<file path="src/rtl/button_press_decoder.sv">
// Button front end: 2-flop synchronizer, debouncer and short/long press classifier.
// Optional auto-repeat while a long press is held is built when PRESS_REPEAT_EN is defined.
module button_press_decoder #(
  parameter int DEBOUNCE_CYCLES = 240_000,
  parameter int LONG_CYCLES     = 24_000_000,
  parameter int REPEAT_CYCLES   = 6_000_000,
  parameter bit ACTIVE_LOW      = 1'b1
) (
  input  logic       clk,
  input  logic       rst_n,
  input  logic       button_in,
  output logic       held,
  output logic       pressed_pulse,
  output logic       short_pulse,
  output logic       long_pulse,
  output logic       repeat_pulse,
  output logic [1:0] o_dbg_state
);

  localparam int DB_W   = $clog2(DEBOUNCE_CYCLES + 1);
  localparam int HOLD_W = $clog2(LONG_CYCLES + 1);
  localparam logic [DB_W-1:0]   DB_LAST   = DB_W'(DEBOUNCE_CYCLES - 1);
  localparam logic [HOLD_W-1:0] HOLD_LAST = HOLD_W'(LONG_CYCLES - 1);
  localparam logic [HOLD_W-1:0] HOLD_MAX  = HOLD_W'(LONG_CYCLES);
  // Pin level that means "not pressed"; synchronizer flops reset to it.
  localparam logic REL_LVL = ACTIVE_LOW;

  generate
    if (DEBOUNCE_CYCLES < 2 || LONG_CYCLES <= DEBOUNCE_CYCLES || REPEAT_CYCLES < 1) begin : g_bad_params
      $error("button_press_decoder: illegal cycle parameters");
    end
  endgenerate

  typedef enum logic [1:0] {
    ST_RELEASED   = 2'd0,
    ST_HELD_SHORT = 2'd1,
    ST_HELD_LONG  = 2'd2
  } state_t;

  logic              r_sync1, r_sync2;
  logic              w_pressed;
  logic              r_db;
  logic [DB_W-1:0]   r_db_cnt;
  state_t            r_state, w_state_nxt;
  logic [HOLD_W-1:0] r_hold_cnt, w_hold_nxt;
  logic              w_press_nxt, w_short_nxt, w_long_nxt, w_repeat_nxt;
  logic              r_held, r_press, r_short, r_long, r_repeat;

  always_ff @(posedge clk or negedge rst_n) begin
    if (!rst_n) begin
      r_sync1 <= REL_LVL;
      r_sync2 <= REL_LVL;
    end else begin
      r_sync1 <= button_in;
      r_sync2 <= r_sync1;
    end
  end

  assign w_pressed = ACTIVE_LOW ? ~r_sync2 : r_sync2;

  // Any cycle of agreement restarts the count, so only an unbroken run of
  // DEBOUNCE_CYCLES mismatching cycles moves the debounced level.
  always_ff @(posedge clk or negedge rst_n) begin
    if (!rst_n) begin
      r_db     <= 1'b0;
      r_db_cnt <= '0;
    end else if (w_pressed != r_db) begin
      if (r_db_cnt == DB_LAST) begin
        r_db     <= w_pressed;
        r_db_cnt <= '0;
      end else begin
        r_db_cnt <= r_db_cnt + DB_W'(1);
      end
    end else begin
      r_db_cnt <= '0;
    end
  end

  always_comb begin
    w_state_nxt = r_state;
    w_hold_nxt  = r_hold_cnt;
    w_press_nxt = 1'b0;
    w_short_nxt = 1'b0;
    w_long_nxt  = 1'b0;
    case (r_state)
      ST_RELEASED: begin
        if (r_db) begin
          w_state_nxt = ST_HELD_SHORT;
          w_press_nxt = 1'b1;
          w_hold_nxt  = '0;
        end
      end
      ST_HELD_SHORT: begin
        // Release is checked first so it wins over a coincident long threshold.
        if (!r_db) begin
          w_state_nxt = ST_RELEASED;
          w_short_nxt = 1'b1;
        end else if (r_hold_cnt == HOLD_LAST) begin
          w_state_nxt = ST_HELD_LONG;
          w_long_nxt  = 1'b1;
        end else if (r_hold_cnt != HOLD_MAX) begin
          w_hold_nxt = r_hold_cnt + HOLD_W'(1);
        end
      end
      ST_HELD_LONG: begin
        if (!r_db) begin
          w_state_nxt = ST_RELEASED;
        end
      end
      default: begin
        w_state_nxt = ST_RELEASED;
      end
    endcase
  end

`ifdef PRESS_REPEAT_EN
  localparam int REP_W = $clog2(REPEAT_CYCLES + 1);
  localparam logic [REP_W-1:0] REP_LAST = REP_W'(REPEAT_CYCLES - 1);
  logic [REP_W-1:0] r_rep_cnt, w_rep_nxt;

  // Held at 0 until the long hold, so the first repeat lands one full period after long_pulse.
  always_comb begin
    w_rep_nxt    = r_rep_cnt;
    w_repeat_nxt = 1'b0;
    if (r_state != ST_HELD_LONG) begin
      w_rep_nxt = '0;
    end else if (r_db) begin
      if (r_rep_cnt == REP_LAST) begin
        w_repeat_nxt = 1'b1;
        w_rep_nxt    = '0;
      end else begin
        w_rep_nxt = r_rep_cnt + REP_W'(1);
      end
    end
  end

  always_ff @(posedge clk or negedge rst_n) begin
    if (!rst_n) r_rep_cnt <= '0;
    else        r_rep_cnt <= w_rep_nxt;
  end
`else
  assign w_repeat_nxt = 1'b0;
`endif

  always_ff @(posedge clk or negedge rst_n) begin
    if (!rst_n) begin
      r_state    <= ST_RELEASED;
      r_hold_cnt <= '0;
      r_held     <= 1'b0;
      r_press    <= 1'b0;
      r_short    <= 1'b0;
      r_long     <= 1'b0;
      r_repeat   <= 1'b0;
    end else begin
      r_state    <= w_state_nxt;
      r_hold_cnt <= w_hold_nxt;
      r_held     <= (w_state_nxt != ST_RELEASED);
      r_press    <= w_press_nxt;
      r_short    <= w_short_nxt;
      r_long     <= w_long_nxt;
      r_repeat   <= w_repeat_nxt;
    end
  end

  assign held          = r_held;
  assign pressed_pulse = r_press;
  assign short_pulse   = r_short;
  assign long_pulse    = r_long;
  assign repeat_pulse  = r_repeat;
  assign o_dbg_state   = r_state;

endmodule

</file>
<file path="config.mk">
export PLATFORM = ihp-sg13g2
export DESIGN_NAME = button_press_decoder
export DESIGN_NICKNAME = d
export VERILOG_FILES = /design/src/rtl/button_press_decoder.sv
export SDC_FILE = /design/constraint.sdc
export NUM_CORES = 1
export LEC_CHECK = 0
export BUFFER_PORTS_ARGS = -buffer_cell sg13g2_buf_2
export CAP_MARGIN = 20
export CORE_MARGIN = 35
export CORE_UTILIZATION = 28
export DETAILED_ROUTE_END_ITERATION = 12
export GPL_TIMING_DRIVEN = 0
export SLEW_MARGIN = 15
export SYNTH_ARGS = -nofsm -noshare
export SYNTH_HDL_FRONTEND = slang
export SYNTH_SLANG_ARGS = --single-unit
</file>
<file path="constraint.sdc">
create_clock -name clk -period 4.15 [get_ports clk]
set_input_delay 0.83 -clock clk [delete_from_list [all_inputs] [get_ports clk]]
set_output_delay 0.83 -clock clk [all_outputs]
set_load 0.05 [all_outputs]
</file>
### Yosys cells after proc, flatten, opt, wreduce, memory -nomap -nowiden

Cells that the tools add are included.

| storage, ports and cells | value |
|---|---|
| bits of input ports | 3 |
| output and inout port bits | 7 |
| word-level logic and storage cells | 47 |
| flip-flop bits (word level) | 52 |

| operators by class | value |
|---|---|
| bitwise logic cells | 1 |
| reductions and logical operators | 5 |
| eq/ne operators | 10 |
| multiplexer cells | 19 |
| add/sub/neg operators | 2 |

Operator list:

| cell | number |
|---|---|
| 2-to-1 mux 25 bit | 4 |
| one-hot mux 25 bit (2 select lines) | 1 |
| 2-to-1 mux 18 bit | 2 |
| adder 25 x 1 -> 25 bit (second input constant) | 1 |
| equality test 25 bit (second input constant) | 1 |
| inequality test 25 bit (second input constant) | 1 |
| adder 18 x 1 -> 18 bit (second input constant) | 1 |
| equality test 18 bit (second input constant) | 1 |
| 2-to-1 mux 2 bit | 4 |
| inequality test 2 bit (second input constant) | 4 |
| 2-to-1 mux 1 bit | 7 |
| one-hot mux 2 bit (3 select lines) | 1 |
| AND reduction 5 bit | 1 |
| nonzero test 2 bit | 2 |
| equality test 2 x 1 -> 1 bit (second input constant) | 1 |
| equality test 2 bit (second input constant) | 1 |
| zero test 2 bit | 1 |
| AND reduction 2 bit | 1 |
| inequality test 1 bit | 1 |
| NOT 1 bit | 1 |

### Depth between registers and ports, before layout

Gate-level depths: netlist (run 1).

| depth | value |
|---|---|
| depth after elaboration | 5 |
| mapped depth | 8 |
| gate-level depth less buffers | 6 |

### Worst setup path before layout (run 1)

OpenSTA, ideal clock, no wires.

| timing path | value |
|---|---|
| path type | register to register |
| from | reg r_state[0] (netlist: o_dbg_state[0]) |
| to | reg r_hold_cnt[15] |
| buffers on the path | 2 |
| path slack | 2.729 ns |
| library setup time | 0.122 ns |
| cell stages (with the launch flop) | 9 |
| period minus slack after synthesis | 1.421 ns |
| required time | 4.028 ns |
| arrival time | 1.299 ns |
| path through | dfrbpq_1 buf_1 nand2b_1 nor4_2 a21o_1 buf_4 a21oi_2 nand3_1 mux2_1 |

| between the ends | value |
|---|---|
| longest elaborated chain between the ends | 3 |
| elaborated cells on any way between the ends | 9 |
| classes of those cells | eq/ne (5); mux (1); reduce/logical (3) |

RTL lines:

| element | line | source |
|---|---|---|
| start, declared | 44 | `state_t r_state, w_state_nxt;` |
| start signal, assigned | 155 | `r_state <= w_state_nxt;` |
| equality test 2 x 1 -> 1 bit / zero test 2 bit (equally long branches) | 85 | `case (r_state)` |
| inequality test 2 bit (no source line) / nonzero test 2 bit (equally long branches) | -- |  |
| AND reduction 5 bit (no source line) | -- |  |
| end signal, assigned | 156 | `r_hold_cnt <= w_hold_nxt;` |
| end, declared | 45 | `logic [HOLD_W-1:0] r_hold_cnt, w_hold_nxt;` |

Parallel ways exist; a longest one is shown, timed or not.
A chain may end at the register's enable or synchronous reset.

### Worst setup path in the final report (run 1)

| timing path | value |
|---|---|
| from | reg r_hold_cnt[0] |
| to | reg r_hold_cnt[15] |

| between the ends | value |
|---|---|
| longest elaborated chain between the ends | 5 |
| elaborated cells on any way between the ends | 10 |
| classes of those cells | add/sub (1); eq/ne (4); mux (4); reduce/logical (1) |

RTL lines:

| element | line | source |
|---|---|---|
| adder 25 x 1 -> 25 bit | 102 | `w_hold_nxt = r_hold_cnt + HOLD_W'(1);` |
| 2-to-1 mux 25 bit | 101 | `end else if (r_hold_cnt != HOLD_MAX) begin` |
| 2-to-1 mux 25 bit | 98 | `end else if (r_hold_cnt == HOLD_LAST) begin` |
| 2-to-1 mux 25 bit | 95 | `if (!r_db) begin` |
| one-hot mux 25 bit (2 select lines) | 85 |  |

Parallel ways exist; a longest one is shown, timed or not. The select of a mux whose other input is x is not followed.

==> results_dict.tcl, run 1 <==
set metrics [dict create \
    start_kind "flop" \
    outcome "complete, no violations" \
    powerDensity_nw_per_um2 169 \
    synth_area_per_cell_um2 16.9 \
    muxShareOfSynthArea_pct 1.49 \
    arrival_ps 1820 \
    place.gp.congestion 0.475 \
    yosysTopAreaCell "dfrbpq_1" \
    fin_util_pct 30.8 \
    grt_overflow 0 \
    grt_first_pass_wirelength_mm 13.0 \
    cts_resized 0 \
    switching_power_mw 0.116 \
    wl_mm 7.84 \
    cts.reportedPaths.clkPinSlew_ps 50 \
    cts_tree "done" \
    ys_seq_elements 52 \
    cts_hold_buf 0 \
    multi_input_area_um2 2150 \
    final_common_cell "dfrbpq_1" \
    htreeDepth 3 \
    yosysWarnings 1 \
    p_leak_nw 746 \
    drive_above_1_share_pct 8.90 \
    tightest_slew_ps 317 \
    drt.antenna.violating_nets 0 \
    drt-metal2-wl_mm 4.01 \
    min-delay-start "r_sync1" \
    p_seq_share_pct 77.1 \
    wl_metal4_um 192 \
    maxSlewViolCount 0 \
    p_int_mw 0.764 \
    critPathRequiredTime_ps 4270 \
    grt_start_max_net_pins 9 \
    hpwl_mm 6.01 \
    antenna_found_initial 0 \
    diodes 0 \
    critPathMaxFanout 8 \
    start_util_pct 28.8 \
    cts.sinks 52 \
    grt_pass1_vias 2114 \
    fin_crit_sh_pct 41.1 \
    period_needed_ps 1710 \
    hp-class "reg -> reg" \
    drv_fanout 0 \
    ios 10 \
    yosys.area_share.simple_pct 27.2 \
    hold_viol_final 0 \
    switching_share_pct 13.2 \
    cts_root_buffer "buf_4" \
    synth_cell_type_count 33 \
    min_path_cells 0 \
    die_y_um 202 \
    startpoint "r_hold_cnt[0]" \
    cts_buffers 9 \
    synth_cells 288 \
    final_net_count 327 \
    rsz0062_at_grt "no" \
    power_frac_comb_pct 1.6 \
    final_cell_mix "dfrbpq_1, nor2_1, buf_1" \
    p_total_mw 0.881 \
    synth_nets 291 \
    metal3WireLength_mm 3.64 \
    wl_per_cell_um 24.0 \
    max_freq_ghz 0.586 \
    drtIter0Drc 83 \
    clk_latency_ps 230 \
    vias_per_cell 6.39 \
    nWellTaps 0 \
    post-route-drc-count 0 \
    skew_ps 4.08 \
    core_um2 16900 \
    n_fill_cell 1128 \
    dr.pass1.iters 4 \
    synthXorXnorAreaFrac_pct 7.17 \
    setup_violations 0 \
    die-area_um2 40700 \
    tns_ps 0 \
    maxCapViolations 0 \
    synth_compound_area_share_pct 8.36 \
    max-clock-path-buffers 2 \
    post-cts-setup-buffer-count 0 \
    endpoint_kind "flop" \
    synth-seq-area-share_pct 52.4 \
    slew_headroom_pct 87.3 \
    path_class "reg -> reg" \
    r2r_start "r_hold_cnt[0]" \
    regArea_um2 2550 \
    area_growth_pct 7.17 \
    synth_top_cell_area_share_pct 52.4 \
    peakVddDrop_mv 1.09 \
    synth_flop_cell "dfrbpq_1" \
    syn-cell-area_um2 4860 \
    synth.area.top_cells "dfrbpq_1, nor2_1, xor2_1" \
    grt_use_total_pct 2.64 \
    power_frac_clock_pct 21.3 \
    placementRows 34 \
    vias 2082 \
    synth_comb_area_leader "simple AND/OR/NAND/NOR gates" \
    die_w_um 202 \
    numPortBuffers 8 \
    reg2reg_depth 8 \
]
[flip-flops by register name, summed over array words and instances, names as in the netlist]
register / flops
r_hold_cnt: 25
r_sync1: 1
held: 1
short_pulse: 1
pressed_pulse: 1
long_pulse: 1
r_db: 1
o_dbg_state: 2
r_db_cnt: 18
r_sync2: 1
[synth_stat cells (2+ instances only)]
master / n
a21oi_1: 15
dfrbpq_1: 52
xor2_1: 14
nand3b_1: 2
inv_1: 13
nor4_2: 2
or4_1: 2
o21ai_1: 12
buf_1: 6
and2_1: 6
or2_2: 2
nand3_1: 21
buf_4: 3
nand2_1: 22
nor3_1: 9
xnor2_1: 10
nor4_1: 3
nor2b_1: 4
nor2_1: 40
a21o_1: 9
and4_1: 2
or3_1: 3
nand2b_1: 10
nand4_1: 10
and3_1: 2
a22oi_1: 3
mux2_1: 4
nor3_2: 2
[per-layer routing]
layer | up-vias | part of all wire [%] | GRT usage (%)
Metal5 | - | 0 | 0
Metal4 | 0 | 2.4 | 0
Metal3 | 30 | 46 | 4.42
Metal2 | 955 | 51 | 6.34
Metal1 | 1097 | - | -
[worst max-delay path, cell delays in order (launching register included)]
cell and delay, ps:
dfrbpq_1 290, nand4_1 300, nor4_2 250, a21o_1 130, buf_4 120, a21oi_2 80
buf_1 170, nand3_1 90, mux2_1 170
[power groups by stage]
stage	sequential, mW	clock [mW]	combinational (mW)
floorplan	0.689	0	0.00440
global placement	0.689	0	0.0120
detailed placement	0.689	0	0.0147
CTS	0.679	0.195	0.0148
global route	0.678	0.214	0.0161
finish	0.679	0.187	0.0143
[per-stage QoR]
step	hold WS, ps	area [µm²]	setup slack [ps]	instances
after detailed placement	186	5060	2450	313
after global placement	186	4930	2420	296
after CTS	199	5210	2440	326
after floorplan	184	4860	2730	288
final	197	5210	2440	326
after global routing	203	5210	2350	326
[cell families after synthesis]
group | Yosys count
muxes | 4
buffers and inverters | 22
DFF | 52
AOI/OAI and AO/OA | 40
other | 1
and+or+nand+nor | 145
xor gates and xnor gates | 24
[cell type report]
| type | instances | area share (%) |
|---|---|---|
| multi-input combinational | 213 | 41.2 |
| clock buffer | 9 | 2.51 |
| sequential | 52 | 48.9 |
| buffer | 9 | 1.67 |
| clock inverter | 4 | 0.418 |
| timing repair buffer | 25 | 3.76 |
| tie | 1 | 0.139 |
| inverter | 13 | 1.36 |
[path summary, 6_finish.rpt]
| kind | slack, ps | endpoint |
|---|---|---|
| worst min register to register | 200 | r_sync2 |
| max in group asynchronous | 2810 | r_hold_cnt[10] |
| worst min-delay path | 200 | r_sync2 |
| worst max-delay path | 2440 | r_hold_cnt[15] |
| worst max register to register | 2440 | r_hold_cnt[15] |
| min in group asynchronous | 920 | r_db_cnt[6] |
(Power assumes the default switching activity.)
==> run 2, diff against run 1 <==
==> constraint.sdc (replaced) <==
create_clock -name clk -period 1.4 [get_ports clk]
set_input_delay 0.28 -clock clk [delete_from_list [all_inputs] [get_ports clk]]
set_output_delay 0.28 -clock clk [all_outputs]
set_load 0.05 [all_outputs]
==> run 2 against run 1 <==
Clock-buffer cell count rose by 3; combinational power rose to 3.0 times the previous value; sequential share of layout area fell by 2.5 points; register-to-register slack got worse by 2400 ps; clock skew rose by 1.9 ps; die area did not move; worst hold slack got worse by 45 ps; non-clock buffer count rose by 26; largest power group unchanged; routed wire length rose by 6.2%; sequential power rose to 3.0 times the previous value; flip-flop and latch count did not move.
==> results_dict.tcl, run 2 (synthesized netlist as in run 1, its figures left out) <==
set metrics [dict create \
    critPathRequiredTime_ps 1520 \
    critPathMaxFanout 8 \
    post-route-drc-count 0 \
    die_y_um 202 \
    cts.sinks 52 \
    cts.reportedPaths.clkPinSlew_ps 50 \
    wl_mm 8.32 \
    ios 10 \
    slew_headroom_pct 89.5 \
    path_class "reg -> reg" \
    start_kind "flop" \
    diodes 0 \
    hold_viol_final 0 \
    postPlaceCellArea_um2 5070 \
    grt_start_max_net_pins 9 \
    r2r_start "r_hold_cnt[23]" \
    drive_above_1_share_pct 14.1 \
    min-delay-start "button_in" \
    p_total_mw 2.66 \
    outcome "complete, no violations" \
    peakVddDrop_mv 4.30 \
    nWellTaps 0 \
    powerDensity_nw_per_um2 482 \
    final_net_count 353 \
    die_w_um 202 \
    metal3WireLength_mm 3.72 \
    grt_use_total_pct 2.71 \
    arrival_ps 1470 \
    period_needed_ps 1350 \
    dr.pass1.iters 4 \
    rsz0062_at_grt "yes" \
    tightest_slew_ps 263 \
    maxCapViolations 0 \
    regMostFlops "r_hold_cnt" \
    hp-class "in -> reg" \
    drt-metal2-wl_mm 4.39 \
    vias_per_cell 6.25 \
    htreeDepth 3 \
    min_path_cells 2 \
    final_cell_mix "buf_1, dfrbpq_1, nor2_1" \
    vias 2220 \
    max_freq_ghz 0.743 \
    cts_buffers 9 \
    grt_pass1_vias 2164 \
    largest_reg_flops 25 \
    post-route-cell-area_um2 5530 \
    skew_ps 5.96 \
    r2r_setup_slack_ps 50 \
    core_um2 16900 \
    endpoint_kind "flop" \
    r2r-end "r_hold_cnt[15]" \
    wl_per_cell_um 23.4 \
    p_leak_nw 732 \
    cts_tree "done" \
    place.gp.congestion 0.469 \
    wl_metal4_um 212 \
    maxSlewViolCount 0 \
    slowest_delay_ps 210 \
    crit_path_top_delay_cell "dfrbpq_2" \
    fin_crit_sh_pct 96.2 \
    setup_violations 0 \
    start_util_pct 28.8 \
    multi_input_area_um2 2170 \
    clk_latency_ps 230 \
    area_growth_pct 13.7 \
    drv_fanout 0 \
    crit_chain "or4_1, nor4_2, and4_1, buf_4, buf_8, a21oi_2, buf_8, nand3_1, mux2_1" \
    grt_overflow 0 \
    final_common_cell "buf_1" \
    max-clock-path-buffers 2 \
    grt_first_pass_wirelength_mm 13.1 \
    antenna_found_initial 0 \
    cts_root_buffer "buf_4" \
    placementRows 34 \
    regArea_um2 2570 \
    n_fill_cell 1098 \
    numPortBuffers 8 \
    min_to "r_sync1" \
    reg2reg_depth 9 \
    hpwl_mm 5.74 \
    die-area_um2 40700 \
    drt.antenna.violating_nets 0 \
    startpoint "r_hold_cnt[23]" \
    crit_path_frequent_cell "buf_8" \
    drtIter0Drc 98 \
]
-- run 2: power by group --
part           total, mW  switching, mW  internal (mW)
Sequential          2.01        0.00536           2.01
Clock              0.609          0.338          0.270
Combinational     0.0429         0.0318         0.0111
-- run 2: worst max path at each step --
stage | end | slack (ps)
after global placement | r_hold_cnt[15] | -130
after detailed placement | r_hold_cnt[15] | -300
after CTS | r_db_cnt[17] | 0.7
final | r_hold_cnt[15] | 50
after floorplan | r_hold_cnt[15] | 60
after global routing | r_hold_cnt[15] | -20
-- run 2: worst max-delay path, delay by kind of cell, from the launching register on --
family / cells / cell delay (ps)
simple gates: 4 / 510
flops: 1 / 210
compound gates: 1 / 70
mux: 1 / 160
buf+inv: 3 / 280
-- run 2: per-stage QoR --
| step | TNS [ps] | hold WS [ps] | util, % | std cells | setup slack [ps] |
|---|---|---|---|---|---|
| 2_1_floorplan | 0 | 184 | - | 288 | 59.5 |
| 3_3_place_gp | -812 | 188 | 29.2 | 296 | -135 |
| 3_5_place_dp | -1970 | 186 | 30.0 | 314 | -302 |
| 4_1_cts | 0 | 140 | 31.8 | 338 | 0.724 |
| 5_1_grt | -22.4 | 128 | 32.7 | 355 | -19.0 |
| 6_report | 0 | 152 | 32.7 | 355 | 53.7 |
-- run 2: layout make-up --
type / instances / share of cell area, %
sequential: 52 / 46.4
timing repair buffer: 52 / 8.24
inverter: 13 / 1.28
clock inverter: 4 / 0.394
multi-input combinational: 213 / 39.2
clock buffer: 12 / 2.76
tie: 1 / 0.131
buffer: 8 / 1.61
-- run 2: routing by layer --
| metal | GRT usage [%] | vias up | share of wire, % |
|---|---|---|---|
| Metal5 | 0 | - | 0 |
| Metal4 | 0.0524 | 0 | 2.5 |
| Metal3 | 4.46 | 51 | 45 |
| Metal2 | 6.54 | 1014 | 53 |
| Metal1 | - | 1155 | - |
-- run 2: timing repair --
action | CTS | global route
pin swaps | 9 | 10
hold buffers | 0 | 0
setup buffers | 9 | 17
endpoints found under the setup margin | 22 | 16
resized for setup | 14 | 9
==> run 3, diff against run 2 <==
==> constraint.sdc (replaced) <==
create_clock -name clk -period 1.4 [get_ports clk]
set_input_delay 0.14 -clock clk [delete_from_list [all_inputs] [get_ports clk]]
set_output_delay 0.14 -clock clk [all_outputs]
set_load 0.05 [all_outputs]
==> run 3 against run 2 <==
Routed wire length barely moved; register-to-register slack barely moved; clock-buffer cell count unchanged; sequential power hardly changed; clock skew barely moved; worst setup slack got worse by 6.2 ps; maximum frequency decreased by 0.46%; final cell count up 0.28%; critical endpoint unchanged; largest cell class unchanged; largest power group unchanged; highest routed layer unchanged.
==> results_dict.tcl, run 3 (synthesized netlist as in run 1, its figures left out) <==
set metrics [dict create \
    drt.antenna.violating_nets 0 \
    grt_pass1_vias 2164 \
    endpoint_kind "flop" \
    p_leak_nw 732 \
    wl_mm 8.33 \
    metal3WireLength_mm 3.72 \
    slew_headroom_pct 89.5 \
    drtIter0Drc 97 \
    min-delay-start "r_sync1" \
    htreeDepth 3 \
    dp_slack_ps -302 \
    setup_violations 0 \
    vias_per_cell 6.27 \
    largest_reg_flops 25 \
    area_growth_pct 14.1 \
    fin_util_pct 32.8 \
    ios 10 \
    post-route-drc-count 0 \
    path_class "reg -> reg" \
    r2r_start "r_hold_cnt[0]" \
    reg2reg_depth 9 \
    dr.pass1.iters 4 \
    die_y_um 202 \
    period_needed_ps 1350 \
    gr-usage-metal3_pct 4.46 \
    drt-metal2-wl_mm 4.39 \
    final_common_cell "buf_1" \
    hpwl_mm 5.74 \
    cts.reportedPaths.clkPinSlew_ps 50 \
    cts_buffers 9 \
    placementRows 34 \
    grt_overflow 0 \
    nWellTaps 0 \
    outcome "complete, no violations" \
    cts.sinks 52 \
    wl_per_cell_um 23.4 \
    critPathMaxFanout 8 \
    drive_above_1_share_pct 14.0 \
    max-clock-path-buffers 2 \
    metal4_usage_pct 0.0524 \
    max_freq_ghz 0.739 \
    maxSlewViolCount 0 \
    busiest_layer "Metal2" \
    vias 2233 \
    hp-class "reg -> reg" \
    grt_start_max_net_pins 9 \
    multi_input_area_um2 2170 \
    numPortBuffers 8 \
    grt_first_pass_wirelength_mm 13.1 \
    start_kind "flop" \
    die_w_um 202 \
    maxCapViolations 0 \
    setup_ws_ps 47.5 \
    wl_metal4_um 225 \
    skew_ps 6.07 \
    grt_use_total_pct 2.71 \
    clk_latency_ps 230 \
    drv_fanout 0 \
    regMostFlops "r_hold_cnt" \
    diodes 0 \
    hold_viol_final 0 \
    final_net_count 354 \
    grtUsagemetal2_pct 6.54 \
    core_um2 16900 \
    rsz0062_at_grt "yes" \
    min_path_cells 0 \
    n_fill_cell 1096 \
    r2r_setup_slack_ps 50 \
    critPathRequiredTime_ps 1520 \
    min_to "r_sync2" \
    fin_crit_sh_pct 96.6 \
    cts_root_buffer "buf_4" \
    tightest_slew_ps 263 \
    powerDensity_nw_per_um2 481 \
    peakVddDrop_mv 4.30 \
    start_util_pct 28.8 \
    place.gp.congestion 0.469 \
    arrival_ps 1470 \
    final_cell_mix "buf_1, dfrbpq_1, nor2_1" \
    r2r-end "r_hold_cnt[15]" \
    die-area_um2 40700 \
    regArea_um2 2570 \
    cts_tree "done" \
    antenna_found_initial 0 \
]
[run 3: cell count changes in the layout (fill, tap and decap cells not counted)]
cell and change:
dlygate4sd3_1 +1
[run 3: stage by stage]
stage / instances / setup TNS, ps / hold slack, ps / power [mW] / instance area [µm²]
detailed placement: 314 / -1970 / 186 / 2.09 / 5070
floorplan: 288 / 0 / 184 / 2.06 / 4860
global route: 356 / -22.4 / 208 / 2.75 / 5540
finish: 356 / 0 / 199 / 2.67 / 5540
CTS: 338 / 0 / 0.201 / 2.69 / 5370
global placement: 296 / -812 / 188 / 2.08 / 4940
[run 3: worst max path at each step]
stage	cells past startpoint	from	slack [ps]	endpoint
floorplan	8	o_dbg_state[0]	60	r_hold_cnt[15]
global placement	7	r_hold_cnt[1]	-130	r_hold_cnt[15]
detailed placement	10	r_db	-300	r_hold_cnt[15]
CTS	6	r_db_cnt[1]	0.7	r_db_cnt[17]
global route	9	r_hold_cnt[0]	-20	r_hold_cnt[15]
finish	9	r_hold_cnt[0]	50	r_hold_cnt[15]
[run 3: cell type report]
cell class | count | share of cell area (%)
buffer | 8 | 1.60
clock buffer | 12 | 2.75
clock inverter | 4 | 0.393
inverter | 13 | 1.28
multi-input combinational | 213 | 39.1
sequential | 52 | 46.3
tie | 1 | 0.131
timing repair buffer | 53 | 8.51
[run 3: routing by layer]
layer,vias up,share of wire (%)
Metal1,1157,-
Metal2,1024,53
Metal4,0,2.7
Metal5,-,0
Metal3,52,45
[run 3: critical path, stage by stage, from the launching register on]
cell and delay [ps]:
dfrbpq_2 220, nand4_1 140, buf_2 120, nor4_2 160
a21o_1 130, buf_8 90, a21oi_2 70, buf_8 100
nand3_1 50, mux2_1 160
[run 3: repair_timing]
action	4_1_cts	5_1_grt
hold buffers	0	1
setup buffers	9	17
pin swaps	9	10
endpoints found under the hold margin	0	1
resized for setup	14	9
endpoints found under the setup margin	22	16
[run 3: report_power, final]
part | switching, mW | internal (mW)
logic | 0.0320 | 0.0126
clock network | 0.338 | 0.270
registers | 0.00536 | 2.01
